[src/rtl/mem_port_arbiter_if.sv]
// rtl/mem_port_arbiter_if.sv - IF/MEM request ports and shared pmem port bundle
//
// Purpose: groups the two datapath-side memory ports and the shared
// physical-memory port into one bundle.
//   master : environment view (datapath requesters + pmem model)
//   slave  : arbiter view
// Signals:
//   instr_mem_read/address -> req, instr_mem_rdata/resp <- resp
//   data_mem_read/write/mbe/address/wdata -> req, data_mem_rdata/resp <- resp
//   pmem_read/write/mbe/address/wdata <- arbiter, pmem_rdata/resp -> arbiter
interface mem_port_arbiter_if #(
  parameter int ADDR_W = 32,
  parameter int DATA_W = 32
);
  localparam int MBE_W = DATA_W / 8;

  logic              instr_mem_read;
  logic [ADDR_W-1:0] instr_mem_address;
  logic [DATA_W-1:0] instr_mem_rdata;
  logic              instr_mem_resp;

  logic              data_mem_read;
  logic              data_mem_write;
  logic [MBE_W-1:0]  data_mem_mbe;
  logic [ADDR_W-1:0] data_mem_address;
  logic [DATA_W-1:0] data_mem_wdata;
  logic [DATA_W-1:0] data_mem_rdata;
  logic              data_mem_resp;

  logic              pmem_read;
  logic              pmem_write;
  logic [MBE_W-1:0]  pmem_mbe;
  logic [ADDR_W-1:0] pmem_address;
  logic [DATA_W-1:0] pmem_wdata;
  logic [DATA_W-1:0] pmem_rdata;
  logic              pmem_resp;

  modport master (
    output instr_mem_read, instr_mem_address,
    input  instr_mem_rdata, instr_mem_resp,
    output data_mem_read, data_mem_write, data_mem_mbe, data_mem_address, data_mem_wdata,
    input  data_mem_rdata, data_mem_resp,
    input  pmem_read, pmem_write, pmem_mbe, pmem_address, pmem_wdata,
    output pmem_rdata, pmem_resp
  );

  modport slave (
    input  instr_mem_read, instr_mem_address,
    output instr_mem_rdata, instr_mem_resp,
    input  data_mem_read, data_mem_write, data_mem_mbe, data_mem_address, data_mem_wdata,
    output data_mem_rdata, data_mem_resp,
    output pmem_read, pmem_write, pmem_mbe, pmem_address, pmem_wdata,
    input  pmem_rdata, pmem_resp
  );
endinterface

[src/rtl/mem_port_arbiter.sv]
// rtl/mem_port_arbiter.sv - serialises IF and MEM memory ports onto one pmem port
//
// Purpose: accepts requests from the instruction-fetch and data ports, runs
// one transaction at a time on the shared pmem port and returns a one-cycle
// resp pulse with read data to the port that asked. Contention alternates.
// Ports:
//   clk  : clock, all state on rising edge
//   rst  : synchronous reset, active-high
//   bus  : mem_port_arbiter_if.slave (request ports + shared pmem port)
module mem_port_arbiter #(
  parameter int ADDR_W = 32,
  parameter int DATA_W = 32
) (
  input  logic                  clk,
  input  logic                  rst,
  mem_port_arbiter_if.slave     bus
);
  localparam int MBE_W = DATA_W / 8;

  typedef enum logic [2:0] {
    IDLE,
    SERVE_I,
    SERVE_D,
    RESP_I,
    RESP_D
  } state_e;

  state_e            state_q,     state_d;
  logic              last_d_q,    last_d_d;   // 1: most recent grant went to D
  logic [ADDR_W-1:0] addr_q,      addr_d;
  logic [DATA_W-1:0] wdata_q,     wdata_d;
  logic [MBE_W-1:0]  mbe_q,       mbe_d;
  logic              write_q,     write_d;
  logic [DATA_W-1:0] i_rdata_q,   i_rdata_d;
  logic [DATA_W-1:0] d_rdata_q,   d_rdata_d;

  logic i_req;
  logic d_req;
  logic serving;

  assign i_req = bus.instr_mem_read;
  assign d_req = bus.data_mem_read | bus.data_mem_write;

  always_comb begin
    state_d   = state_q;
    last_d_d  = last_d_q;
    addr_d    = addr_q;
    wdata_d   = wdata_q;
    mbe_d     = mbe_q;
    write_d   = write_q;
    i_rdata_d = i_rdata_q;
    d_rdata_d = d_rdata_q;

    case (state_q)
      IDLE: begin
        // D wins a tie unless it also won the previous grant.
        if (d_req && (!i_req || !last_d_q)) begin
          state_d  = SERVE_D;
          last_d_d = 1'b1;
          addr_d   = bus.data_mem_address & ~ADDR_W'(3);
          wdata_d  = bus.data_mem_wdata;
          // read+write together is a write
          write_d  = bus.data_mem_write;
          mbe_d    = bus.data_mem_write ? bus.data_mem_mbe : '1;
        end else if (i_req) begin
          state_d  = SERVE_I;
          last_d_d = 1'b0;
          addr_d   = bus.instr_mem_address & ~ADDR_W'(3);
          wdata_d  = '0;
          write_d  = 1'b0;
          mbe_d    = '1;
        end
      end
      SERVE_I: begin
        if (bus.pmem_resp) begin
          i_rdata_d = bus.pmem_rdata;
          state_d   = RESP_I;
        end
      end
      SERVE_D: begin
        if (bus.pmem_resp) begin
          if (!write_q) begin
            d_rdata_d = bus.pmem_rdata;
          end
          state_d = RESP_D;
        end
      end
      RESP_I, RESP_D: state_d = IDLE;
      default:        state_d = IDLE;
    endcase
  end

  always_ff @(posedge clk) begin
    if (rst) begin
      state_q   <= IDLE;
      last_d_q  <= 1'b0;
      addr_q    <= '0;
      wdata_q   <= '0;
      mbe_q     <= '0;
      write_q   <= 1'b0;
      i_rdata_q <= '0;
      d_rdata_q <= '0;
    end else begin
      state_q   <= state_d;
      last_d_q  <= last_d_d;
      addr_q    <= addr_d;
      wdata_q   <= wdata_d;
      mbe_q     <= mbe_d;
      write_q   <= write_d;
      i_rdata_q <= i_rdata_d;
      d_rdata_q <= d_rdata_d;
    end
  end

  // pmem side is driven purely from state and request registers, so it
  // cannot glitch with requester inputs and is quiet outside SERVE_x.
  assign serving          = (state_q == SERVE_I) || (state_q == SERVE_D);
  assign bus.pmem_read    = serving & ~write_q;
  assign bus.pmem_write   = serving &  write_q;
  assign bus.pmem_mbe     = serving ? mbe_q   : '0;
  assign bus.pmem_address = serving ? addr_q  : '0;
  assign bus.pmem_wdata   = serving ? wdata_q : '0;

  assign bus.instr_mem_resp  = (state_q == RESP_I);
  assign bus.instr_mem_rdata = i_rdata_q;
  assign bus.data_mem_resp   = (state_q == RESP_D);
  assign bus.data_mem_rdata  = d_rdata_q;
endmodule
[src/flat_wrapper.sv]
// flat-port wrapper written by rule: the top's interface ports become plain ports
module mem_port_arbiter_flat 
#(
  parameter int ADDR_W = 32,
  parameter int DATA_W = 32
)
  (clk, rst, bus_instr_mem_read, bus_instr_mem_address, bus_instr_mem_rdata, bus_instr_mem_resp, bus_data_mem_read, bus_data_mem_write, bus_data_mem_mbe, bus_data_mem_address, bus_data_mem_wdata, bus_data_mem_rdata, bus_data_mem_resp, bus_pmem_read, bus_pmem_write, bus_pmem_mbe, bus_pmem_address, bus_pmem_wdata, bus_pmem_rdata, bus_pmem_resp);
  mem_port_arbiter_if #(.ADDR_W(ADDR_W), .DATA_W(DATA_W)) bus_i ();
  input  logic clk;
  input  logic rst;
  input wire logic [$bits(bus_i.instr_mem_read)-1:0] bus_instr_mem_read;
  input wire logic [$bits(bus_i.instr_mem_address)-1:0] bus_instr_mem_address;
  output wire logic [$bits(bus_i.instr_mem_rdata)-1:0] bus_instr_mem_rdata;
  output wire logic [$bits(bus_i.instr_mem_resp)-1:0] bus_instr_mem_resp;
  input wire logic [$bits(bus_i.data_mem_read)-1:0] bus_data_mem_read;
  input wire logic [$bits(bus_i.data_mem_write)-1:0] bus_data_mem_write;
  input wire logic [$bits(bus_i.data_mem_mbe)-1:0] bus_data_mem_mbe;
  input wire logic [$bits(bus_i.data_mem_address)-1:0] bus_data_mem_address;
  input wire logic [$bits(bus_i.data_mem_wdata)-1:0] bus_data_mem_wdata;
  output wire logic [$bits(bus_i.data_mem_rdata)-1:0] bus_data_mem_rdata;
  output wire logic [$bits(bus_i.data_mem_resp)-1:0] bus_data_mem_resp;
  output wire logic [$bits(bus_i.pmem_read)-1:0] bus_pmem_read;
  output wire logic [$bits(bus_i.pmem_write)-1:0] bus_pmem_write;
  output wire logic [$bits(bus_i.pmem_mbe)-1:0] bus_pmem_mbe;
  output wire logic [$bits(bus_i.pmem_address)-1:0] bus_pmem_address;
  output wire logic [$bits(bus_i.pmem_wdata)-1:0] bus_pmem_wdata;
  input wire logic [$bits(bus_i.pmem_rdata)-1:0] bus_pmem_rdata;
  input wire logic [$bits(bus_i.pmem_resp)-1:0] bus_pmem_resp;
  assign bus_i.instr_mem_read = bus_instr_mem_read;
  assign bus_i.instr_mem_address = bus_instr_mem_address;
  assign bus_instr_mem_rdata = bus_i.instr_mem_rdata;
  assign bus_instr_mem_resp = bus_i.instr_mem_resp;
  assign bus_i.data_mem_read = bus_data_mem_read;
  assign bus_i.data_mem_write = bus_data_mem_write;
  assign bus_i.data_mem_mbe = bus_data_mem_mbe;
  assign bus_i.data_mem_address = bus_data_mem_address;
  assign bus_i.data_mem_wdata = bus_data_mem_wdata;
  assign bus_data_mem_rdata = bus_i.data_mem_rdata;
  assign bus_data_mem_resp = bus_i.data_mem_resp;
  assign bus_pmem_read = bus_i.pmem_read;
  assign bus_pmem_write = bus_i.pmem_write;
  assign bus_pmem_mbe = bus_i.pmem_mbe;
  assign bus_pmem_address = bus_i.pmem_address;
  assign bus_pmem_wdata = bus_i.pmem_wdata;
  assign bus_i.pmem_rdata = bus_pmem_rdata;
  assign bus_i.pmem_resp = bus_pmem_resp;
  mem_port_arbiter #(.ADDR_W(ADDR_W), .DATA_W(DATA_W)) u_core (.clk(clk), .rst(rst), .bus(bus_i));
endmodule
[config.mk]
export PLATFORM = ihp-sg13g2
export DESIGN_NAME = mem_port_arbiter_flat
export DESIGN_NICKNAME = d
export VERILOG_FILES = /design/src/rtl/mem_port_arbiter_if.sv /design/src/rtl/mem_port_arbiter.sv /design/src/flat_wrapper.sv
export SDC_FILE = /design/constraint.sdc
export NUM_CORES = 1
export LEC_CHECK = 0
export BUFFER_PORTS_ARGS = -buffer_cell sg13g2_buf_2
export CAP_MARGIN = 30
export CORE_MARGIN = 22
export CORE_UTILIZATION = 35
export CTS_CLUSTER_DIAMETER = 150
export DETAILED_ROUTE_END_ITERATION = 12
export MAX_ROUTING_LAYER = Metal4
export PLACE_DENSITY = 0.62
export SLEW_MARGIN = 0
export SYNTH_ARGS = -nofsm -noshare
export SYNTH_HDL_FRONTEND = slang
export SYNTH_SLANG_ARGS = --single-unit
[constraint.sdc]
create_clock -name clk -period 1 [get_ports clk]
set_input_delay 0.2 -clock clk [delete_from_list [all_inputs] [get_ports clk]]
set_output_delay 0.2 -clock clk [all_outputs]
set_load 0.02 [all_outputs]
Word level (Yosys, flattened, before mapping)

Cells that the tools add are included.

Multiplexer cells: 18
Shift-type cells: 0
Add/sub/neg operators: 0
$lt $le $gt $ge: 0
Reductions and logical operators: 11
Eq/ne operators: 7
Bitwise gates (word level): 4
$mul: 0
Divide/modulo/power cells: 0

Operators with widths:

| operator                                                                | count |
|---|---|
| 32-bit 2-to-1 mux                                                       | 6 |
| 4-bit 2-to-1 mux                                                        | 4 |
| 3-bit 2-to-1 mux                                                        | 4 |
| 3-bit case mux with 3 select lines                                      | 1 |
| 3-bit by 2-bit == test with 1-bit output, second input constant         | 2 |
| 3-bit AND reduction                                                     | 2 |
| 2-bit inequality test, second input constant                            | 2 |
| 2-bit AND reduction                                                     | 2 |
| 3-bit by 1-bit == test with 1-bit output, second input constant         | 1 |
| 3-bit == test, second input constant                                    | 1 |
| 3-bit logical NOT                                                       | 1 |
| 1-bit 2-to-1 mux                                                        | 3 |
| 3-bit by 2-bit inequality test with 1-bit output, second input constant | 1 |
| 1-bit bitwise AND                                                       | 2 |
| 1-bit logical NOT                                                       | 2 |
| 1-bit logical OR                                                        | 2 |
| 2-bit nonzero test                                                      | 1 |
| 1-bit logical AND                                                       | 1 |
| 1-bit NOT                                                               | 1 |
| 1-bit OR                                                                | 1 |

Bits in writable memories: 0
Register bits: 137
Memories: 0
Output and inout port bits: 136
Input port bits: 138
Bits in latches: 0
Memory bits (read-only): 0

Depth between registers and ports, before layout

Gate-level depths: netlist (run 1).

Depth after elaboration: 5
Mapped depth: 7
Gate-level depth less buffers: 4

Least setup slack after synthesis (run 1)

No wires, ideal clock.

Path type: reg2out
Start point: reg u_core.state_q[0]
End point: out bus_pmem_address[10]
Cell stages (with the launch flop): 7
Required time: 0.800 ns
Slack: -0.060 ns
Data arrival time: 0.860 ns
Buffers on the path: 3
Path through: dfrbpq_1 -> buf_16 -> xnor2_1 -> nor2_2 -> buf_4 -> buf_2 -> and2_1

Longest elaborated chain between the ends: 3

Ends and longest elaborated chain:

| item                                                                                                 | RTL line                | RTL |
|---|---|---|
| start: declaration                                                                                   | mem_port_arbiter.sv:28  | `state_e state_q, state_d;` |
| start signal: assignment                                                                             | mem_port_arbiter.sv:104 | `state_q <= state_d;` |
| 3-bit by 1-bit == test with 1-bit output or 3-bit by 2-bit == test with 1-bit output (tied branches) | mem_port_arbiter.sv:117 | `assign serving = (state_q == SERVE_I) \|\| (state_q == SERVE_D);` |
| 1-bit logical OR (*)                                                                                 | mem_port_arbiter.sv:117 |  |
| 32-bit 2-to-1 mux (*)                                                                                | mem_port_arbiter.sv:121 | `assign bus.pmem_address = serving ? addr_q : '0;` |
| end: declaration                                                                                     | flat_wrapper.sv:25      | `output wire logic [$bits(bus_i.pmem_address)-1:0] bus_pmem_address;` |

Mark *: on every way between the ends. The rest lies on a longest branch, timed or not.

Worst setup path in the final report (run 1)

Start point: reg u_core.state_q[0]
End point: out bus_pmem_wdata[14]

Longest elaborated chain between the ends: 3

Ends and longest elaborated chain:

| item                                                                                                 | RTL line                | RTL |
|---|---|---|
| 3-bit by 1-bit == test with 1-bit output or 3-bit by 2-bit == test with 1-bit output (tied branches) | mem_port_arbiter.sv:117 |  |
| 1-bit logical OR (*)                                                                                 | mem_port_arbiter.sv:117 |  |
| 32-bit 2-to-1 mux (*)                                                                                | mem_port_arbiter.sv:122 | `assign bus.pmem_wdata = serving ? wdata_q : '0;` |
| end: declaration                                                                                     | flat_wrapper.sv:26      | `output wire logic [$bits(bus_i.pmem_wdata)-1:0] bus_pmem_wdata;` |

Marks and branches as above.

==> results of run 1 <==
[worst max path at each step]
| stage | slack [ns] | start | end | cells past startpoint |
|---|---|---|---|---|
| finish | -0.41 | u_core.state_q[0]$_SDFFE_PP0P_ | bus_pmem_wdata[14] | 6 |
| CTS | -0.43 | u_core.state_q[0]$_SDFFE_PP0P_ | bus_pmem_address[15] | 6 |
| global route | -0.48 | u_core.state_q[0]$_SDFFE_PP0P_ | bus_pmem_address[25] | 6 |
| floorplan | -0.01 | u_core.state_q[1]$_SDFFE_PP0P_ | bus_pmem_address[10] | 6 |
| global placement | -0.08 | u_core.state_q[0]$_SDFFE_PP0P_ | bus_pmem_address[29] | 5 |
| detailed placement | -0.12 | u_core.state_q[0]$_SDFFE_PP0P_ | bus_pmem_wdata[28] | 5 |
[flip-flops by register name, indices dropped and copies added, names as in the netlist]
register and count:
u_core.addr_q 30, u_core.last_d_q 1, u_core.bus.instr_mem_rdata 32, u_core.bus.data_mem_rdata 32
u_core.wdata_q 32, u_core.state_q 3, u_core.mbe_q 4, u_core.write_q 1
[synth_stat cells, types with 3 or more instances]
| master | count | area (um2) |
|---|---|---|
| dfrbpq_1 | 135 | 6610 |
| nand2_1 | 133 | 965 |
| a21oi_1 | 102 | 925 |
| and2_1 | 63 | 572 |
| nor2_1 | 34 | 247 |
| o21ai_1 | 34 | 308 |
| a22oi_1 | 33 | 358 |
| and3_1 | 33 | 419 |
| a21oi_2 | 30 | 435 |
| buf_1 | 27 | 196 |
| buf_2 | 18 | 163 |
| buf_4 | 9 | 131 |
| buf_16 | 8 | 363 |
| buf_8 | 8 | 189 |
| nor3_1 | 7 | 63.5 |
| inv_1 | 6 | 32.7 |
| nor4_1 | 3 | 32.7 |
[power breakdown]
| group | switching, mW | internal (mW) | total, mW |
|---|---|---|---|
| clock network | 2.02 | 4.77 | 6.79 |
| logic | 2.69 | 3.83 | 6.52 |
| registers | 0.256 | 8.39 | 8.65 |
| total | 4.97 | 17.0 | 22.0 |
[worst register-to-register path, stage delays in order (launching register included)]
cell,delay [ns]
dfrbpq_2,0.18
buf_1,0.08
buf_8,0.08
nor3_2,0.14
buf_1,0.11
and3_1,0.13
buf_8,0.11
buf_16,0.09
a22oi_1,0.06
nor2_1,0.06
[placed cells by master, fill, tap and decap left out, types with 2 or more instances in the layout]
cell / instances
and2_2: 61
nand3_1: 2
nor3_2: 9
nor4_1: 3
and2_1: 2
buf_2: 227
dfrbpq_2: 3
tiehi: 135
o21ai_1: 34
buf_4: 13
tielo: 2
inv_1: 13
dfrbpq_1: 132
a22oi_1: 33
nand2_2: 9
a21oi_2: 41
nand2_1: 124
and3_1: 32
nor2b_2: 2
buf_8: 146
buf_1: 45
a21oi_1: 91
nor2_1: 32
buf_16: 36
nor2_2: 3
dlygate4sd3_1: 52
[through the flow]
step,cell area [um2],instances
floorplan,13400,834
global placement,16500,1154
detailed placement,16500,1154
CTS,20600,1279
global route,20900,1290
finish,20900,1290
[cells by family after synthesis]
group	after synthesis	synth area share (%)
buf+inv	77	8.90
flops	135	54.2
simple gates	284	19.9
compound gates	199	16.6
other cells	2	0.119
xor+xnor	1	0.119
mux	1	0.149
[metal layers]
metal	part of all wire [%]	wire [um]	vias up	GRT usage, %
Metal1	-	-	3505	-
Metal2	53	18000	2957	21.0
Metal3	45	15400	88	13.3
Metal4	2.4	807	0	0.106
Metal5	0	0	-	-
[layout make-up]
class | instances | area [um2] | share of cell area (%)
timing repair buffer | 469 | 6990 | 33.4
sequential | 135 | 6620 | 31.6
multi-input combinational | 485 | 4750 | 22.7
clock buffer | 50 | 1510 | 7.22
tie | 137 | 994 | 4.75
inverter | 7 | 43.5 | 0.208
clock inverter | 7 | 38.1 | 0.182
[repair_timing]
action,4_1_cts,5_1_grt
pin swaps,13,10
hold buffers,46,6
gates resized for setup,134,31
setup endpoints to repair,189,194
gates cloned,0,0
setup buffers,27,7
hold endpoints to repair,67,7
==> results by group, run 1 <==
Status
  • Run status: finished, violations left
  • Failing checks: max-fanout violations, negative setup slack

Worst setup path
  • CP Max Fanout: 8
  • Cell family with most CP delay: buffers and inverters
  • Number of buffers and inverters on the critical path: 3
  • FF-to-FF End: u_core.wdata_q[19]$_SDFFE_PP0P_
  • Worst path cell trace: xnor2_1 > nor2_2 > buf_8 > buf_16 > and2_2 > buf_8
  • Worst R2R Setup Slack: -0.17 ns
  • Worst path slowest cell: dfrbpq_2
  • Crit path DAT: 1.21 ns
  • Critical path class: reg -> out
  • CP endpoint kind: output pin
  • Worst r2r path cells: 9
  • Crit-path max cell delay: 0.18 ns
  • Launching point of the worst reg2reg path: u_core.state_q[0]$_SDFFE_PP0P_
  • Nature of the critical path startpoint: flip-flop
  • Worst path most repeated cell: buf_8
  • Worst Path Required: 0.80 ns

Placement
  • Post-DP HPWL: 25600 um
  • I/O Buffers: 267
  • GPL Wtd Cong: 0.741
  • Pre-CTS WS: -0.119 ns

STA
  • Fin worst setup slack: -0.412 ns
  • Final hold vios: 0
  • Max-slew violation count: 0
  • Unrepaired setup endpoints after global routing: yes
  • Post-layout min period: 1.41 ns
  • Slew Limit Headroom: 92.7%
  • Worst slew pin tran: 0.183 ns
  • TNS Setup: -38.88 ns
  • Max-fanout violation count: 1
  • Fin crit share: 141%
  • Clock skew: 0.0208 ns
  • Max Clock Freq: 0.708 GHz
  • Worst hold margin: 0.0236 ns
  • Final Setup Violations: 176

Yosys
  • Seq/Total Area, Yosys: 54.2%
  • Predominant post-synthesis flop cell: dfrbpq_1
  • Cell area after synthesis: 0.0122 mm2
  • Library cells used by synthesis: 30
  • Cell count after synthesis: 699
  • Mean Syn Cell Area: 17.5 um2
  • Syn. warnings: 1
  • Yosys reg bits: 135

Clocking
  • CTS root buf: buf_8
  • Clock transition at path regs: 0.03 ns
  • CTS tree: done
  • Clock Latency Late Sink: 0.38 ns
  • Max clock buf depth: 3
  • TritonCTS buffer count: 49
  • Clock sinks: 135
  • H-Tree Depth: 5

Floorplan
  • Die Y: 231 um
  • # Taps: 0
  • I/O pins: 274
  • Row count: 49
  • Core ar.: 0.0345 mm2
  • Die width: 231 um
  • Starting density of the core: 35.4%
  • DIE AREA: 0.0532 mm2

Power and ir drop
  • PD cells: 1050 mW/mm2
  • Maximum vdd drop: 28.7 mV
  • Leakage Power: 1080 nW
  • Final total power: 22.0 mW

GRT
  • Gr usage total: 11.6%
  • Initial antenna violation count: 0
  • First-pass GRT wire length: 51200 um
  • Vias in the first global route: 7093
  • Largest net degree at the start of global routing: 17
  • Overflow left after global routing: 0

Routing
  • First-pass detailed-route iteration total: 4
  • Final wirelength: 34100 um
  • Initial DRC Count: 282
  • Avg WL per Cell: 26.5 um
  • Via Count: 6550
  • Via/cell ratio: 5.08
  • Drc violations: 0
  • DRT antenna net count: 0

Worst hold path
  • Worst Hold Path EP: u_core.bus.data_mem_rdata[31]$_SDFFE_PP0P_
  • WHS Path Cells: 3
  • Min-Delay Startpoint: bus_pmem_rdata[31]
  • Hold Path Class: in -> reg

Cells and area
  • Fillcell total: 1734
  • Inserted Diodes: 0
  • P&R area growth vs syn: 71.7%
  • Nets: 1422
  • Utilization after layout: 60.7%
  • Share of cells above drive strength 1: 42.9%

Flow run
  • Max-cap violation count: 0
Power figures use the tool's default switching activity.
==> inputs of run 2 (changes only) <==
==> constraint.sdc (replaced) <==
create_clock -name clk -period 1 [get_ports clk]
set_input_delay 0.2 -clock clk [delete_from_list [all_inputs] [get_ports clk]]
set_output_delay 0.2 -clock clk [all_outputs]
set_load 0.1 [all_outputs]
==> run 2 against run 1 <==
The flow still finishes with violations (max-fanout violations, negative setup slack). Clock power is 0.6% higher. Wire length is 5.6% higher. Power is 14% higher. Flip-flop and latch count stayed put. Combinational power is 45% higher.
==> results by group, run 2 (synthesis results as in run 1) <==
Placement
  • Cell count after placement: 1161 (+0.61%)
  • Post-DP Area: 0.0189 mm2 (+15%)
  • I/O Buffers: 267 (unchanged)
  • Pre-CTS WS: -0.105 ns (+0.0139 ns)
  • Post-DP HPWL: 26800 um (+4.6%)
  • GPL Wtd Cong: 0.750 (+1.2%)

Clocking
  • CTS root buf: buf_8
  • TritonCTS buffer count: 49 (unchanged)
  • CTS tree: done
  • Clock transition at path regs: 0.03 ns (about the same)
  • Max clock buf depth: 3 (unchanged)
  • Clock Latency Late Sink: 0.37 ns (about the same)
  • H-Tree Depth: 5 (unchanged)
  • Clock sinks: 135 (unchanged)

Floorplan
  • Row count: 49 (unchanged)
  • I/O pins: 274 (unchanged)
  • DIE AREA: 0.0532 mm2 (unchanged)
  • Die width: 231 um (unchanged)
  • # Taps: 0 (unchanged)
  • Core ar.: 0.0345 mm2 (unchanged)
  • Die Y: 231 um (unchanged)
  • Starting density of the core: 35.4% (unchanged)

Cells and area
  • Most frequent cells in the layout: buf_2, tiehi, dfrbpq_1
  • Final std cell area, no fill: 0.0229 mm2 (+9.2%)
  • Utilization after layout: 66.3% (+5.6 points)
  • Non-filler instance count after layout: 1301 (+0.85%)
  • P&R area growth vs syn: 87.6%
  • Inserted Diodes: 0 (unchanged)
  • Share of cells above drive strength 1: 42.5% (-0.36 points)
  • Nets: 1434 (+0.84%)
  • Most common cell after layout, fill and taps aside: buf_2

Worst setup path
  • Cell family with most CP delay: buffers and inverters
  • Critical path class: reg -> out
  • Worst path most repeated cell: buf_16
  • CP endpoint kind: output pin
  • Crit-path max cell delay: 0.18 ns (about the same)
  • Nature of the critical path startpoint: flip-flop
  • Number of buffers and inverters on the critical path: 3 (unchanged)
  • Worst path cell trace: xnor2_1 > nor2_2 > buf_8 > buf_16 > and2_2 > buf_16
  • Worst Path Required: 0.80 ns (about the same)
  • CP Max Fanout: 8 (unchanged)
  • Crit path DAT: 1.25 ns (+0.04 ns)
  • Worst path slowest cell: dfrbpq_2

STA
  • Worst slew pin tran: 0.194 ns (+0.0116 ns)
  • Worst hold margin: 0.0263 ns (+0.00270 ns)
  • Max Clock Freq: 0.688 GHz (-2.8%)
  • TNS Setup: -48.38 ns (-9.50 ns)
  • Max-slew violation count: 0 (unchanged)
  • Clock skew: 0.00876 ns (-0.0120 ns)
  • Fin crit share: 145% (+4.1 points)
  • Fin worst setup slack: -0.453 ns (-0.0411 ns)
  • Final Setup Violations: 172 (-2.3%)
  • Final hold vios: 0 (unchanged)
  • Unrepaired setup endpoints after global routing: yes
  • Slew Limit Headroom: 92.3% (-0.46 points)
  • Max-fanout violation count: 1 (unchanged)
  • Post-layout min period: 1.45 ns (+0.0411 ns)

GRT
  • First-pass GRT wire length: 52400 um (+2.4%)
  • GRT busiest layer: Metal2
  • Initial antenna violation count: 0 (unchanged)
  • Metal3 usage: 14.4% (+1.0 points)
  • Overflow left after global routing: 0 (unchanged)
  • Metal2 GRT Util: 21.1% (+0.11 points)
  • Largest net degree at the start of global routing: 17 (unchanged)
  • Gr usage total: 12.0% (+0.40 points)
  • Metal4 usage: 0% (-0.11 points)
  • Vias in the first global route: 7189 (+1.4%)

Routing
  • Avg WL per Cell: 27.7 um (+4.7%)
  • Via/cell ratio: 5.16 (+1.7%)
  • Via Count: 6718 (+2.6%)
  • Initial DRC Count: 351 (+24%)
  • Final wirelength: 36100 um (+5.6%)
  • Drc violations: 0 (unchanged)
  • First-pass detailed-route iteration total: 7 (+3)
  • DRT antenna net count: 0 (unchanged)

Worst hold path
  • Hold Path Class: in -> reg

Power and ir drop
  • PD cells: 1090 mW/mm2 (+3.9%)
  • Maximum vdd drop: 9.93 mV (-65%)
  • Leakage Power: 1030 nW (-4.6%)
  • Final total power: 24.9 mW (+14%)

Status
  • Run status: finished, violations left
  • Failing checks: max-fanout violations, negative setup slack

Flow run
  • Max-cap violation count: 0 (unchanged)
[run 2: changes by cell type in the layout (fill, tap and decap cells not counted), sizes merged]
cell,previous run,this run
buf,467,481
dlygate4sd3,52,49
[run 2: area by class of cell]
cell class,count,area (um2)
Clock buffer,49,1500
Clock inverter,7,38.1
Fill cell,1568,11600
Inverter,7,45.4
Multi-Input combinational cell,485,4760
Sequential cell,135,6620
Tie cell,137,994
Timing Repair Buffer,481,8920
[run 2: worst register-to-register path, delay by kind of cell, from the launching register on]
| kind | cells | stage delay [ns] |
|---|---|---|
| buffers and inverters | 6 | 0.51 |
| and+or+nand+nor | 2 | 0.36 |
| DFF | 1 | 0.18 |
| AOI/OAI and AO/OA | 2 | 0.16 |
[run 2: power by group]
part           switching (mW)  internal, mW  total [mW]
combinational            4.61          4.82        9.43
sequential              0.275          8.39        8.67
clock                    2.07          4.76        6.83
[run 2: what timing repair did]
item	CTS	global route
hold buffers	48	1
resized for setup	83	94
endpoints found under the setup margin	212	238
setup buffers	26	15
hold endpoints to repair	64	1
pin swaps	22	21
[run 2: per-layer routing]
| layer | share of wire (%) | vias to the layer above | wire length, um |
|---|---|---|---|
| Metal2 | 53 | 3089 | 19300 |
| Metal5 | 0 | - | 0 |
| Metal4 | 1.4 | 0 | 494 |
| Metal3 | 45 | 100 | 16300 |
| Metal1 | - | 3529 | - |
[run 2: final timing paths]
path	from	to	slack, ns	depth (start not counted)
max	u_core.state_q[0]$_SDFFE_PP0P_	bus_pmem_address[9]	-0.45	6
max reg2reg	u_core.state_q[0]$_SDFFE_PP0P_	u_core.addr_q[5]$_SDFFE_PP0P_	-0.33	10
min	bus_data_mem_wdata[14]	u_core.wdata_q[14]$_SDFFE_PP0P_	0.03	3
min reg2reg	u_core.bus.data_mem_rdata[16]$_SDFFE_PP0P_	u_core.bus.data_mem_rdata[16]$_SDFFE_PP0P_	0.30	2
==> inputs of run 3 (changes only) <==
--- a/config.mk
+++ b/config.mk
@@ -13,6 +13,7 @@
 export DETAILED_ROUTE_END_ITERATION = 12
 export MAX_ROUTING_LAYER = Metal4
 export PLACE_DENSITY = 0.62
+export SETUP_SLACK_MARGIN = 0.05
 export SLEW_MARGIN = 0
 export SYNTH_ARGS = -nofsm -noshare
 export SYNTH_HDL_FRONTEND = slang
==> run 3 against run 2 <==
The flow still finishes with violations (max-fanout violations, negative setup slack). Core utilization grew 1.7 points. Register-to-register slack improved by 0.11 ns. Critical path type unchanged. Critical path depth up 1. Largest cell class unchanged. First-iteration DRC count fell by 27%. Largest power group unchanged. Via count shrank 0.33%. Sequential power is essentially flat. Die area unchanged. Highest routed layer unchanged. Design area grew 2.6%.
==> results by group, run 3 (synthesis results as in run 1) <==
Routing
  • Final wirelength: 36200 um (+0.50%)
  • Drc violations: 0 (unchanged)
  • First-pass detailed-route iteration total: 4 (-3)
  • Via/cell ratio: 5.08 (-1.6%)
  • Avg WL per Cell: 27.5 um (-0.79%)
  • DRT antenna net count: 0 (unchanged)
  • Initial DRC Count: 257 (-27%)
  • Via Count: 6696 (-0.33%)

Worst setup path
  • Critical path class: reg -> out
  • CP Max Fanout: 7 (-1)
  • Crit-path max cell delay: 0.18 ns (about the same)
  • CP endpoint kind: output pin
  • Worst path most repeated cell: buf_8
  • Worst Path Required: 0.80 ns (about the same)
  • Worst path cell trace: xnor2_1 > nor2_2 > buf_2 > buf_8 > buf_8 > and2_2 > buf_16
  • Worst path slowest cell: dfrbpq_2
  • Crit path DAT: 1.33 ns (+0.08 ns)
  • Nature of the critical path startpoint: flip-flop

Cells and area
  • Non-filler instance count after layout: 1318 (+1.3%)
  • Fillcell total: 1521 (-3.0%)
  • Inserted Diodes: 0 (unchanged)
  • Most common cell after layout, fill and taps aside: buf_2
  • Share of cells above drive strength 1: 47.7% (+5.2 points)
  • P&R area growth vs syn: 92.4%
  • Nets: 1450 (+1.1%)
  • Most frequent cells in the layout: buf_2, tiehi, dfrbpq_1

GRT
  • Gr usage total: 11.9% (-0.13 points)
  • Largest net degree at the start of global routing: 17 (unchanged)
  • Initial antenna violation count: 0 (unchanged)
  • Metal3 usage: 14.0% (-0.36 points)
  • Overflow left after global routing: 0 (unchanged)
  • Vias in the first global route: 7141 (-0.67%)
  • First-pass GRT wire length: 52300 um (-0.27%)
  • Metal2 GRT Util: 21.1% (+0.025 points)
  • Metal4 usage: 0% (unchanged)
  • GRT busiest layer: Metal2

STA
  • Max Clock Freq: 0.652 GHz (-5.3%)
  • Max-slew violation count: 0 (unchanged)
  • Final Setup Violations: 203 (+18%)
  • TNS Setup: -49.17 ns (-0.791 ns)
  • Final hold vios: 0 (unchanged)
  • Slew Limit Headroom: 90.7% (-1.5 points)
  • Unrepaired setup endpoints after global routing: yes
  • Post-layout min period: 1.53 ns (+0.0811 ns)
  • Worst slew pin tran: 0.232 ns (+0.0379 ns)
  • Fin worst setup slack: -0.534 ns (-0.0811 ns)
  • Clock skew: 0.0222 ns (+0.0134 ns)
  • Max-fanout violation count: 1 (unchanged)
  • Fin crit share: 153% (+8.1 points)

Worst hold path
  • Hold Path Class: in -> reg

Power and ir drop
  • Maximum vdd drop: 11.7 mV (+17%)
  • PD cells: 1070 mW/mm2 (-2.3%)
  • Leakage Power: 1010 nW (-2.1%)

Clocking
  • CTS root buf: buf_8
  • H-Tree Depth: 5 (unchanged)
  • TritonCTS buffer count: 49 (unchanged)
  • Clock transition at path regs: 0.03 ns (about the same)
  • Max clock buf depth: 3 (unchanged)
  • CTS tree: done
  • Clock sinks: 135 (unchanged)
  • Clock Latency Late Sink: 0.38 ns (about the same)

Floorplan
  • I/O pins: 274 (unchanged)
  • Die width: 231 um (unchanged)
  • Core ar.: 0.0345 mm2 (unchanged)
  • Row count: 49 (unchanged)
  • Die Y: 231 um (unchanged)
  • DIE AREA: 0.0532 mm2 (unchanged)
  • Starting density of the core: 35.4% (unchanged)
  • # Taps: 0 (unchanged)

Placement
  • Pre-CTS WS: -0.314 ns (-0.209 ns)
  • GPL Wtd Cong: 0.744 (-0.79%)
  • Cell count after placement: 1163 (+0.17%)
  • I/O Buffers: 267 (unchanged)
  • Post-DP HPWL: 26900 um (+0.27%)

Status
  • Run status: finished, violations left
  • Failing checks: max-fanout violations, negative setup slack

Flow run
  • Max-cap violation count: 0 (unchanged)
run 3: changes by cell type in the layout (fill, tap and decap cells not counted), moves of 18 or more:
cell and delta:
buf_4 -67, a21oi_2 +18, buf_8 +24, a21oi_1 -18, buf_2 +50, nand2_1 -31
nand2_2 +31
run 3: repair_timing:
item / in CTS / in global routing
gates resized for setup: 114 / 121
cloned: 0 / 0
setup buffers: 24 / 18
endpoints found under the hold margin: 76 / 12
hold buffers: 50 / 12
pin swaps: 14 / 17
setup endpoints to repair: 266 / 268
run 3: final cells by class:
class / count / area [um2] / area share (%)
inverters: 7 / 45.4 / 0.193
tie cells: 137 / 994 / 4.24
clock buffers: 50 / 1510 / 6.44
repair buffers: 497 / 9270 / 39.5
clock inverters: 7 / 38.1 / 0.162
flip-flops and latches: 135 / 6640 / 28.3
multi-input cells: 485 / 4970 / 21.2
run 3: path summary, 6_finish.rpt:
kind,startpoint,to,slack (ns),depth (start not counted)
worst max-delay path,u_core.state_q[0]$_SDFFE_PP0P_,bus_pmem_address[20],-0.53,7
worst min-delay path,bus_data_mem_wdata[30],u_core.wdata_q[30]$_SDFFE_PP0P_,0.03,3
worst max register to register,u_core.state_q[0]$_SDFFE_PP0P_,u_core.addr_q[25]$_SDFFE_PP0P_,-0.22,9
worst min register to register,u_core.bus.data_mem_rdata[17]$_SDFFE_PP0P_,u_core.bus.data_mem_rdata[17]$_SDFFE_PP0P_,0.29,2
run 3: critical path, delay by kind of cell (launching register included):
kind                      cells  cell delay (ns)
xor gates and xnor gates      1             0.12
buffers and inverters         4             0.40
DFF                           1             0.18
and+or+nand+nor               2             0.24
run 3: layer usage:
metal | vias up | wire length, um
Metal1 | 3562 | -
Metal2 | 3042 | 19600
Metal3 | 92 | 15900
Metal4 | 0 | 641
Metal5 | - | 0
run 3: power by group:
group | internal [mW] | switching (mW)
sequential | 8.40 | 0.274
combinational | 4.90 | 4.66
clock | 4.77 | 1.99
total | 18.1 | 6.93
run 3: metrics by stage:
stage	util, %	area, um2	hold slack [ns]	total power, mW
2_1_floorplan	-	13400	0.280	13.4
3_3_place_gp	54.9	19000	0.282	16.5
3_5_place_dp	55.0	19000	0.287	16.6
4_1_cts	64.8	22300	0.00128	24.5
5_1_grt	68.0	23500	0.0127	25.9
6_report	68.0	23500	0.0293	25.0
